===== src/rtl/neuron_buffer_sequencer_pkg.sv =====
// neuron_buffer_sequencer_pkg: shared FSM encoding and default address width
package neuron_buffer_sequencer_pkg;
    localparam int A_DEFAULT = 7;
    typedef enum logic [1:0] {S_IDLE, S_READ, S_DRAIN, S_SWAP} state_t;
endpackage


===== src/rtl/neuron_buffer_sequencer_counter.sv =====
// neuron_buffer_sequencer_counter: up-counter with synchronous clear and enable
module neuron_buffer_sequencer_counter
    import neuron_buffer_sequencer_pkg::*;
#(
    parameter int W = A_DEFAULT + 1
) (
    input  logic         clk,
    input  logic         rst_n,
    input  logic         clr,
    input  logic         en,
    output logic [W-1:0] q
);
    always_ff @(posedge clk) begin
        if (!rst_n || clr) q <= '0;
        else if (en) q <= q + W'(1);
    end
endmodule


===== src/rtl/neuron_buffer_sequencer.sv =====
// neuron_buffer_sequencer: per-layer read/write sequencing and role swap for the N1/N2 ping-pong buffers
module neuron_buffer_sequencer
    import neuron_buffer_sequencer_pkg::*;
#(
    parameter int A     = A_DEFAULT,
    parameter int depth = 2
) (
    input  logic         clk,
    input  logic         rst_n,
    input  logic         start,
    input  logic [A:0]   cfgReadWords,
    input  logic [A:0]   cfgWriteWords,
    input  logic         cfgPool,
    input  logic         rdReady,
    input  logic         wrValid,
    output logic         readBufferSelect,
    output logic         doPooling,
    output logic [A-1:0] readBuffAddress,
    output logic [A-1:0] writeBuffAddress,
    output logic         nRWrite,
    output logic         nWWrite,
    output logic         rdValid,
    output logic         busy,
    output logic         layerDone,
    output logic         wrOverflow
);
    if (depth < 0) begin : g_depth_check
        $error("depth must be non-negative");
    end

    state_t     state, nxt;
    logic [A:0] cfg_rd, cfg_wr, rd_cnt, wr_cnt;
    logic       pool, rbs, ovf, launch, active, rd_last, wr_done;

    assign launch  = state == S_IDLE && start;
    assign active  = state == S_READ || state == S_DRAIN;
    assign rd_last = (rd_cnt + {{A{1'b0}}, 1'b1}) == cfg_rd;
    assign wr_done = (wr_cnt + {{A{1'b0}}, nWWrite}) == cfg_wr;

    always_ff @(posedge clk) begin
        if (!rst_n) state <= S_IDLE;
        else state <= nxt;
    end

    always_comb begin
        nxt = state;
        case (state)
            S_IDLE:  nxt = start ? (cfgReadWords != '0 ? S_READ : S_DRAIN) : S_IDLE;
            S_READ:  nxt = rdReady && rd_last ? S_DRAIN : S_READ;
            S_DRAIN: nxt = wr_done ? S_SWAP : S_DRAIN;
            default: nxt = S_IDLE;
        endcase
    end

    always_comb begin
        rdValid   = state == S_READ;
        busy      = state != S_IDLE;
        layerDone = state == S_SWAP;
        nWWrite   = active && wrValid && (wr_cnt < cfg_wr);
    end

    always_ff @(posedge clk) begin
        if (!rst_n) begin
            cfg_rd <= '0;
            cfg_wr <= '0;
            pool   <= 1'b0;
            rbs    <= 1'b0;
            ovf    <= 1'b0;
        end else begin
            if (launch) begin
                cfg_rd <= cfgReadWords;
                cfg_wr <= cfgWriteWords;
                pool   <= cfgPool;
                ovf    <= 1'b0;
            end else if (active && wrValid && !nWWrite) begin
                ovf <= 1'b1;
            end
            if (state == S_SWAP) rbs <= !rbs;
        end
    end

    neuron_buffer_sequencer_counter #(.W(A + 1)) u_rd_cnt (
        .clk  (clk),
        .rst_n(rst_n),
        .clr  (launch),
        .en   (rdValid && rdReady),
        .q    (rd_cnt)
    );

    neuron_buffer_sequencer_counter #(.W(A + 1)) u_wr_cnt (
        .clk  (clk),
        .rst_n(rst_n),
        .clr  (launch),
        .en   (nWWrite),
        .q    (wr_cnt)
    );

    assign readBufferSelect = rbs;
    assign doPooling        = pool;
    assign readBuffAddress  = rd_cnt[A-1:0];
    assign writeBuffAddress = wr_cnt[A-1:0];
    assign nRWrite          = 1'b0;
    assign wrOverflow       = ovf;
endmodule


===== config.mk =====
export PLATFORM = asap7
export DESIGN_NAME = neuron_buffer_sequencer
export DESIGN_NICKNAME = d
export VERILOG_FILES = /design/src/rtl/neuron_buffer_sequencer_pkg.sv /design/src/rtl/neuron_buffer_sequencer_counter.sv /design/src/rtl/neuron_buffer_sequencer.sv
export SDC_FILE = /design/constraint.sdc
export NUM_CORES = 1
export LEC_CHECK = 0
export ABC_AREA = 1
export BUFFER_PORTS_ARGS = -buffer_cell BUFx2_ASAP7_75t_R
export CORE_AREA = 0.5 0.5 8.8 9
export CORNER = BC
export CTS_BUF_LIST = BUFx4_ASAP7_75t_R
export DETAILED_ROUTE_END_ITERATION = 7
export DIE_AREA = 0 0 9.3 9.5
export GPL_ROUTABILITY_DRIVEN = 0
export GPL_TIMING_DRIVEN = 0
export PLACE_DENSITY_LB_ADDON = 0.1
export REMOVE_ABC_BUFFERS = 1
export SLEW_MARGIN = 20
export SYNTH_ARGS = -nofsm -noshare
export SYNTH_HDL_FRONTEND = slang
export SYNTH_SLANG_ARGS = --single-unit

===== constraint.sdc =====
# times in ps, capacitances in fF
create_clock -name clk -period 690 [get_ports clk]
set_input_delay 69 -clock clk [delete_from_list [all_inputs] [get_ports clk]]
set_output_delay 69 -clock clk [all_outputs]
set_load 5 [all_outputs]

* Yosys cells after proc, flatten, opt, wreduce, memory -nomap -nowiden *
Cells that the tools add are included.

cells by class
  multiplexer cells = 5
  $mul = 0
  shift operators = 0
  equal/unequal tests = 5
  $lt $le $gt $ge = 1
  reductions and logical operators = 15
  bitwise operators = 1
  add/subtract/negate cells = 3
  divide/modulo/power cells = 0

operators by type and width
  cell                   count
  $add A8 B1 Y8 const B  2
  $eq A8 B8 Y1           2
  $add A8 B1 Y8          1
  $lt A8 B8 Y1           1
  $reduce_bool A8 Y1     1
  $logic_and A1 B1 Y1    6
  $mux W2                3
  $pmux W2 S3            1
  $eq A2 B2 Y1 const B   2
  $logic_not A1 Y1       3
  $eq A2 B1 Y1 const B   1
  $logic_not A2 Y1       1
  $logic_or A1 B1 Y1     2
  $reduce_bool A2 Y1     1
  $reduce_or A2 Y1       1
  $mux W1                1
  $not A1 Y1             1

storage, ports and cells
  latch bits = 0
  ROM bits = 0
  output and inout bits = 22
  word-level logic and storage cells = 38
  bits in writable memories = 0
  input port bits = 22
  bits in registers = 37
  memories = 0

* Depth between registers and ports, before layout *
Gate-level depths: netlist of the first run.

  depth after elaboration = 8
  mapped depth = 13
  gate-level depth less buffers = 13

* Modules after synthesis *
Synthesis of the first run repeated with hierarchy kept, for this count alone.

second synthesis, totals
  cell total of the unflattened synthesis = 297
  area total of the unflattened synthesis = 38.098 µm²

modules (own cells, without submodules)
  module                           area an instance (µm²)  times used  cells each  sequential area each (µm²)
  neuron_buffer_sequencer          25.909                  1           209         6.124
  neuron_buffer_sequencer_counter  6.094                   2           44          2.333

* Least setup slack after synthesis of the first run *
OpenSTA, ideal clock, no wires.

  kind = register -> register
  start point = register u_rd_cnt.q[2]
  end point = register state[0]
  required time = 675.3 ps
  stages on the path, launching flop included = 10
  data arrival time = 213.3 ps
  setup slack = 462.0 ps
  period minus slack after synthesis = 228.0 ps
  path buffers = 0
  setup time = 14.7 ps
  cell sequence = DFFHQNx1 -> NOR3x2 -> NAND3x2 -> NOR2x2 -> NAND2x2 -> XNOR2x2 -> XOR2x1 -> NAND2x1 -> AOI21x1 -> AOI21x1

on the way
  cells in the longest elaborated chain, start to end = 5

ends and longest elaborated chain
  item                      RTL line                               text
  start: declaration        neuron_buffer_sequencer_counter.sv:11  output logic [W-1:0] q
  start signal: assignment  neuron_buffer_sequencer_counter.sv:15  else if (en) q <= q + W'(1);
  $add A8 B1 Y8             neuron_buffer_sequencer.sv:37          assign rd_last = (rd_cnt + {{A{1'b0}}, 1'b1}) == cfg_rd;
  $eq A8 B8 Y1              neuron_buffer_sequencer.sv:37
  $logic_and A1 B1 Y1       neuron_buffer_sequencer.sv:49          S_READ: nxt = rdReady && rd_last ? S_DRAIN : S_READ;
  $mux W2                   neuron_buffer_sequencer.sv:49
  $pmux W2 S3               neuron_buffer_sequencer.sv:47          case (state)
  end signal: assignment    neuron_buffer_sequencer.sv:42          else state <= nxt;
  end: declaration          neuron_buffer_sequencer.sv:31          state_t state, nxt;

Every way passes these cells.
A chain may end at the register's enable or synchronous reset.

* Final worst setup path of the first run *
  start point = register u_wr_cnt.q[7]
  end point = output nWWrite

on the way
  cells in the longest elaborated chain, start to end = 2

ends and longest elaborated chain
  item                      RTL line                               text
  start: declaration        neuron_buffer_sequencer_counter.sv:11
  start signal: assignment  neuron_buffer_sequencer_counter.sv:15
  $lt A8 B8 Y1              neuron_buffer_sequencer.sv:59          nWWrite = active && wrValid && (wr_cnt < cfg_wr);
  $logic_and A1 B1 Y1       neuron_buffer_sequencer.sv:59
  end: declaration          neuron_buffer_sequencer.sv:21          output logic nWWrite,

Every way passes these cells.

==> results of run 1 <==
metrics by stage:
step | hold WS [ps] | cell area (um^2)
after CTS | 38.99 | 42.98
after global routing | 37.29 | 42.98
after detailed placement | 45.56 | 42.25
after floorplan | 44.37 | 37.38
final | 39.31 | 42.98
after global placement | 45.61 | 42.25
cells in the mapped netlist (2+ instances only):
cell type and number:
INVx1 45, NOR2x1 41, NAND2x1 40, DFFHQNx1 37
OA21x2 35, AOI21x1 23, BUFx2 23, OAI21x1 14
INVx2 8, OA211x2 8, AND3x1 7, NAND3x1 7
XNOR2x2 7, AO21x1 6, NOR2x2 6, AND2x2 4
NAND2x2 4, XOR2x2 4, BUFx6f 3, AOI211x1 2
NOR3x1 2, OR4x1 2, XNOR2x1 2
final timing paths:
path	startpoint	endpoint	slack [ps]	cells past startpoint
min reg2reg	readBufferSelect$_SDFFE_PN0P_	readBufferSelect$_SDFFE_PN0P_	46	2
max reg2reg	u_rd_cnt.q[0]$_SDFFE_PP0P_	state[0]$_SDFF_PN0_	434	9
min	cfgPool	doPooling$_SDFFE_PN0P_	39	2
max	u_wr_cnt.q[7]$_SDFFE_PP0P_	nWWrite	396	7
kinds of logic (layout without fill, tap and decap cells):
| group | count (synthesis) | after routing | synth area share |
|---|---|---|---|
| AOI/OAI and AO/OA | 89 | 89 | 0.2486 |
| other | 1 | 1 | 0.001105 |
| DFF | 37 | 37 | 0.2726 |
| and+or+nand+nor | 117 | 117 | 0.3028 |
| buffers and inverters | 80 | 103 | 0.1171 |
| xor gates and xnor gates | 14 | 14 | 0.05783 |
sequential cells by signal, indices dropped and copies added (netlist names):
signal            count
doPooling             1
readBufferSelect      1
cfg_wr                8
cfg_rd                8
state                 2
u_wr_cnt.q            8
wrOverflow            1
u_rd_cnt.q            8
cell type report:
class,instances,share of cell area
flip-flops and latches,37,0.2510
repair buffers,42,0.07123
clock inverters,3,0.005088
inverters,53,0.05665
clock buffers,5,0.01187
multi-input cells,220,0.5611
well taps,62,0.04206
tie cells,1,0.001018
layer usage:
layer | vias to the layer above | routed length, um | track usage
M7 | - | 0 | 0
M6 | 0 | 0 | 0
M5 | 0 | 16 | 0.02643
M4 | 25 | 44 | 0.03132
M3 | 96 | 296 | 0.1904
M2 | 1362 | 268 | 0.2047
M1 | 1093 | - | -
worst max-delay path: stages, from the launching register on:
cell      delay [ps]
DFFHQNx1          52
XNOR2x1           28
NAND2x2           17
INVx1              9
NAND2x1           14
NOR2x1            15
NOR2x2            21
BUFx2             25
where the power goes:
group / switching (mW) / total, mW / internal [mW]
Clock: 0.0299 / 0.0495 / 0.0195
Combinational: 0.0316 / 0.0549 / 0.0233
Sequential: 0.00552 / 0.0921 / 0.0866
==> results by group, run 1 <==
Final layout
  – Diode count: 0
  – Most frequent cells in the layout: 45 x INVx1, 42 x BUFx2, 41 x NOR2x1, 40 x NAND2x1, 37 x DFFHQNx1
  – Multi-input gate area: 24.12 um^2
  – Filler cell count: 416
  – Share of cells above drive strength 1: 0.3573
  – Most common cell after layout, fill and taps aside: INVx1
  – Final Net Count: 382
  – Post-Layout Cell Count: 423
  – Final Util: 0.6256
  – Total area of sequential cells: 10.79 um^2
  – Area Overhead vs Synth: 8.581%

Clock network
  – Htree depth: 2
  – Number of buffers added for setup after CTS: 0
  – Skew-Pair Late Insertion Delay: 42 ps
  – CTS hold repair buffers: 0
  – Clock transition at path regs: 19 ps
  – Clk root buf: BUFx4
  – Total CTS buffers: 5
  – Clock Sinks: 37
  – Clock Path Buffers: 2
  – CTS tree: built
  – Post-cts resize count: 0

Die
  – I/O Pins: 44
  – Core ar.: 68.70 um^2
  – Die H: 9.500 um
  – Row count: 31
  – Die W: 9.300 um
  – Die area: 88.35 um^2
  – Effective utilization at floorplan: 0.5762

Detailed routing
  – DR vias/cell: 6.090
  – DRT Pass-1 Iters: 3
  – Final WL: 626 um
  – Vias: 2576
  – Detailed Route Iter0 Violations: 10
  – Post-DR wirelength/cell: 1.480 um
  – Final ANT Viol Nets: 0
  – DRC errors left: 0

STA
  – Worst slew margin: 0.6154
  – Fin Setup TNS: 0 ps
  – Clk_skew: 2.654 ps
  – Final-report setup violation count: 0
  – Max Clock Freq: 3398 MHz
  – Period utilisation layout: 0.4266
  – RSZ-0062 raised after global routing: false
  – Tmin final: 294.3 ps
  – Final hold violation count: 0
  – Slew @ Worst Pin: 123.1 ps
  – Max Transition Viols Final: 0
  – Setup WS post-layout: 395.7 ps

Min path
  – Hold WC Path Type: in -> reg

Critical path
  – Critical path class: reg -> out
  – Worst Path Required: 621 ps
  – Worst setup SP type: flip-flop
  – Worst Path Arrival: 225 ps
  – Worst setup EP type: primary output
  – Crit-path max FO: 8

Placement
  – Inst Count DP: 415
  – IO buf count: 42
  – Hpwl dp: 488.2 um
  – Place WS: 412.5 ps

GRT
  – First-pass GRT wire length: 1037 um
  – Total gr overflow: 0
  – Pin count of the biggest net entering global routing: 21
  – Gr usage total: 0.09336
  – Number of global-route vias before repair: 2492

Run status
  – Status: finished clean

Yosys
  – Seq/Total Area, Yosys: 0.2726
  – Post-synth ARST share: 0
  – Post-Syn Area: 39.59 um^2
  – Ys flop type: DFFHQNx1
  – Flops & latches, synth: 37
  – Mapped Avg Cell Area: 0.1171 um^2
  – Yosys top cell area share: 0.2726
  – Yosys cell types: 31
  – Synth area leaders: DFFHQNx1 27%, NOR2x1 9.1%, OA21x2 9.0%
  – Area leader, netlist: DFFHQNx1
  – Syn. warnings: 1
  – Post-Syn Instances: 338

Power
  – Peak supply drop: 0.001211 V
  – Cell Pwr Density: 4572 mW/mm^2
  – Final Power: 196.5 uW
  – Leak Pwr: 26.29 nW

Job
  – Max cap viols: 0
Note: power is estimated with default switching activity, not from simulation.
==> run 2: changes to the inputs <==
ABC_AREA = 0   (was 1)
CORE_AREA = 0.5 0.5 8.3 8.5   (was 0.5 0.5 8.8 9)
DIE_AREA = 0 0 8.8 9   (was 0 0 9.3 9.5)
clock period = 298 ps   (was 690 ps; I/O delays follow)
==> run 2 against run 1 <==
  * Die area is 10% lower
  * Routed wire length is 10% lower
  * Sequential power is 130% higher
  * Non-clock buffer count stayed put
  * Sequential share of layout area is 4.0 points higher
  * Area after synthesis is 15% lower
  * Global-route usage is 0.12 points lower
  * Critical endpoint is now state[0]$_SDFF_PN0_
  * Cell area is 14% lower
  * Count of clock-buffer cells in the layout is 1 higher
  * First-iteration DRC count grew to 4.6 times the previous value
==> results by group, run 2 <==
Run status
  – Status: finished clean

Die
  – I/O Pins: 44 (unchanged)
  – Die H: 9 um (-5.3%)
  – Die area: 79.20 um^2 (-10%)
  – Core ar.: 60.46 um^2 (-12%)
  – Row count: 29 (-6.5%)
  – Effective utilization at floorplan: 0.5590 (-0.01724)
  – Die W: 8.800 um (-5.4%)

Critical path
  – Worst Path Required: 338 ps (-283 ps)
  – R2R Path End: state[0]$_SDFF_PN0_
  – Crit-path max FO: 8 (unchanged)
  – Worst reg2reg path depth: 8 (-1)
  – Worst Path Arrival: 313 ps (+88 ps)
  – Worst setup EP type: flip-flop
  – Worst r2r src: state[1]$_SDFF_PN0_
  – Worst setup SP type: flip-flop
  – R2R setup slack: 25 ps (-409 ps)
  – Critical path class: reg -> reg

Detailed routing
  – M4 routed WL: 33 um (-25%)
  – Post-DR wirelength/cell: 1.620 um (+9.4%)
  – DRC errors left: 0 (unchanged)
  – Detailed Route Iter0 Violations: 46 (+36)
  – DR vias/cell: 6.622 (+8.7%)
  – Vias: 2298 (-11%)
  – Final ANT Viol Nets: 0 (unchanged)
  – Final WL: 562 um (-10%)
  – M3 WL: 281 um (-5.1%)
  – Routed length on M2: 229 um (-15%)
  – DRT Pass-1 Iters: 2 (-1)

Yosys
  – Ys flop type: DFFHQNx1
  – Seq/Total Area, Yosys: 0.3192 (+0.04668)
  – Commonest cells in the netlist: 37 x DFFHQNx1, 27 x INVx1, 23 x BUFx2
  – Count leader, synth: DFFHQNx1
  – Flops & latches, synth: 37 (unchanged)
  – Syn. warnings: 1 (unchanged)
  – Post-Syn Instances: 267 (-21%)
  – Yosys cell types: 39 (+26%)
  – Post-synth ARST share: 0 (unchanged)
  – Synth area leaders: DFFHQNx1 32%, XNOR2x2 8.5%, OA211x2 6.6%
  – Post-Syn Area: 33.80 um^2 (-15%)
  – Yosys top cell area share: 0.3192 (+0.04668)
  – Mapped Avg Cell Area: 0.1266 um^2 (+8.1%)
  – Area leader, netlist: DFFHQNx1

Clock network
  – CTS hold repair buffers: 0 (unchanged)
  – CTS tree: built
  – Clock Sinks: 37 (unchanged)
  – Clock Path Buffers: 2 (unchanged)
  – Number of buffers added for setup after CTS: 0 (unchanged)
  – Post-cts resize count: 0 (unchanged)
  – Clk root buf: BUFx4
  – Clock transition at path regs: 17 ps (-3 ps)
  – Total CTS buffers: 5 (unchanged)
  – Htree depth: 2 (unchanged)
  – Skew-Pair Late Insertion Delay: 41 ps (about the same)

GRT
  – First-pass GRT wire length: 925 um (-11%)
  – Gr usage total: 0.09212 (-0.001239)
  – Pin count of the biggest net entering global routing: 25 (+19%)
  – Total gr overflow: 0 (unchanged)
  – Number of global-route vias before repair: 2089 (-16%)

Final layout
  – Final Util: 0.6123 (-0.01339)
  – Area Overhead vs Synth: 9.535%
  – Design Area, Final: 37.02 um^2 (-14%)
  – Share of cells above drive strength 1: 0.4256 (+0.06826)
  – Filler cell count: 322 (-23%)
  – Diode count: 0 (unchanged)
  – Most common cell after layout, fill and taps aside: BUFx2
  – Final Net Count: 311 (-19%)
  – Most frequent cells in the layout: 42 x BUFx2, 37 x DFFHQNx1, 27 x INVx1, 21 x NAND2x1, 19 x OA211x2

STA
  – Final-report setup violation count: 0 (unchanged)
  – Max Clock Freq: 3659 MHz
  – Fin Setup TNS: 0 ps (unchanged)
  – Clk_skew: 1.985 ps (-0.6684 ps)
  – Max Transition Viols Final: 0 (unchanged)
  – Final hold violation count: 0 (unchanged)
  – RSZ-0062 raised after global routing: false
  – Slew @ Worst Pin: 77.70 ps (-45.36 ps)
  – Period utilisation layout: 0.9172
  – Tmin final: 273.3 ps
  – Worst slew margin: 0.7572 (+0.1418)

Placement
  – Hpwl dp: 423.8 um (-13%)
  – IO buf count: 42 (unchanged)
  – Placed inst area: 36.35 um^2 (-14%)

Min path
  – Worst Hold Path Cells: 2 (unchanged)
  – Hold WC Path Type: in -> reg
  – Hold_sp: cfgWriteWords[7]
  – Hold endpoint: cfg_wr[7]$_SDFFE_PN0P_

Job
  – Max cap viols: 0 (unchanged)

Power
  – Leak Pwr: 23.18 nW (-12%)
  – Cell Pwr Density: 11130 mW/mm^2 (+140%)
  – Peak supply drop: 0.002158 V (+78%)
[run 2: changes by cell type after synthesis, moves of 5 or more]
| cell | delta |
|---|---|
| OR3x1 | +13 |
| AND3x1 | +5 |
| INVx2 | -7 |
| AND2x2 | +9 |
| NAND2x1 | -19 |
| OA21x2 | -31 |
| NOR2x2 | -6 |
| OR2x2 | +7 |
| XNOR2x2 | +11 |
| NOR2x1 | -33 |
| OA211x2 | +11 |
| NAND3x1 | -7 |
| AOI21x1 | -17 |
| INVx1 | -18 |
[run 2: how the worst max path moves through the flow]
stage                               startpoint                   to  depth (start not counted)
detailed placement         state[1]$_SDFF_PN0_  state[0]$_SDFF_PN0_                          8
global placement           state[1]$_SDFF_PN0_  state[0]$_SDFF_PN0_                          8
finish                     state[1]$_SDFF_PN0_  state[0]$_SDFF_PN0_                          8
floorplan           u_wr_cnt.q[5]$_SDFFE_PP0P_  state[0]$_SDFF_PN0_                          8
global route               state[1]$_SDFF_PN0_  state[0]$_SDFF_PN0_                          8
CTS                        state[1]$_SDFF_PN0_  state[0]$_SDFF_PN0_                          8
[run 2: critical path, cell delays in order (launching register included)]
cell      delay (ps)
DFFHQNx1          61
XOR2x1            23
NAND2x1           16
OR5x1             35
AO21x2            22
OR3x1             39
AO33x2            40
AO21x1            18
AO31x2            16
[run 2: logic make-up after synthesis]
kind of cell,count (synthesis),share of synthesized area
other,1,0.001294
XOR/XNOR,25,0.1195
buffers and inverters,56,0.1040
AND/OR/NAND/NOR,88,0.2407
flip-flops,37,0.3192
AO/OA/AOI/OAI,60,0.2153
[run 2: cell type report]
type / instances / area (um^2) / share of cell area
multi-input cells: 173 / 19.45 / 0.5254
flip-flops and latches: 37 / 10.79 / 0.2915
repair buffers: 42 / 3.062 / 0.08271
well taps: 58 / 1.691 / 0.04569
inverters: 29 / 1.312 / 0.03545
clock buffers: 6 / 0.6124 / 0.01654
clock inverters: 1 / 0.05832 / 0.001575
tie cells: 1 / 0.04374 / 0.001182
[run 2: metal layers]
layer,GRT usage,share of wire
M6,0,0
M3,0.1839,0.50
M4,0.02508,0.059
M2,0.2099,0.41
M5,0.02920,0.032
M7,0,0
[run 2: where the power goes]
| group | internal (mW) | leakage, nW | switching (mW) |
|---|---|---|---|
| sequential | 0.199 | 6.03 | 0.0113 |
| combinational | 0.0464 | 16.7 | 0.0443 |
| clock | 0.0493 | 0.489 | 0.0620 |
[run 2: through the flow]
| step | hold WS [ps] | setup slack [ps] | power, mW | instances |
|---|---|---|---|---|
| floorplan | 32.75 | 35.08 | 0.2888 | 240 |
| global placement | 40.30 | 23.57 | 0.3067 | 340 |
| detailed placement | 40.82 | 25.40 | 0.3071 | 340 |
| CTS | 6.776 | 25.75 | 0.4142 | 347 |
| global route | 5.917 | 18.18 | 0.4231 | 347 |
| finish | 7.436 | 24.68 | 0.4120 | 347 |
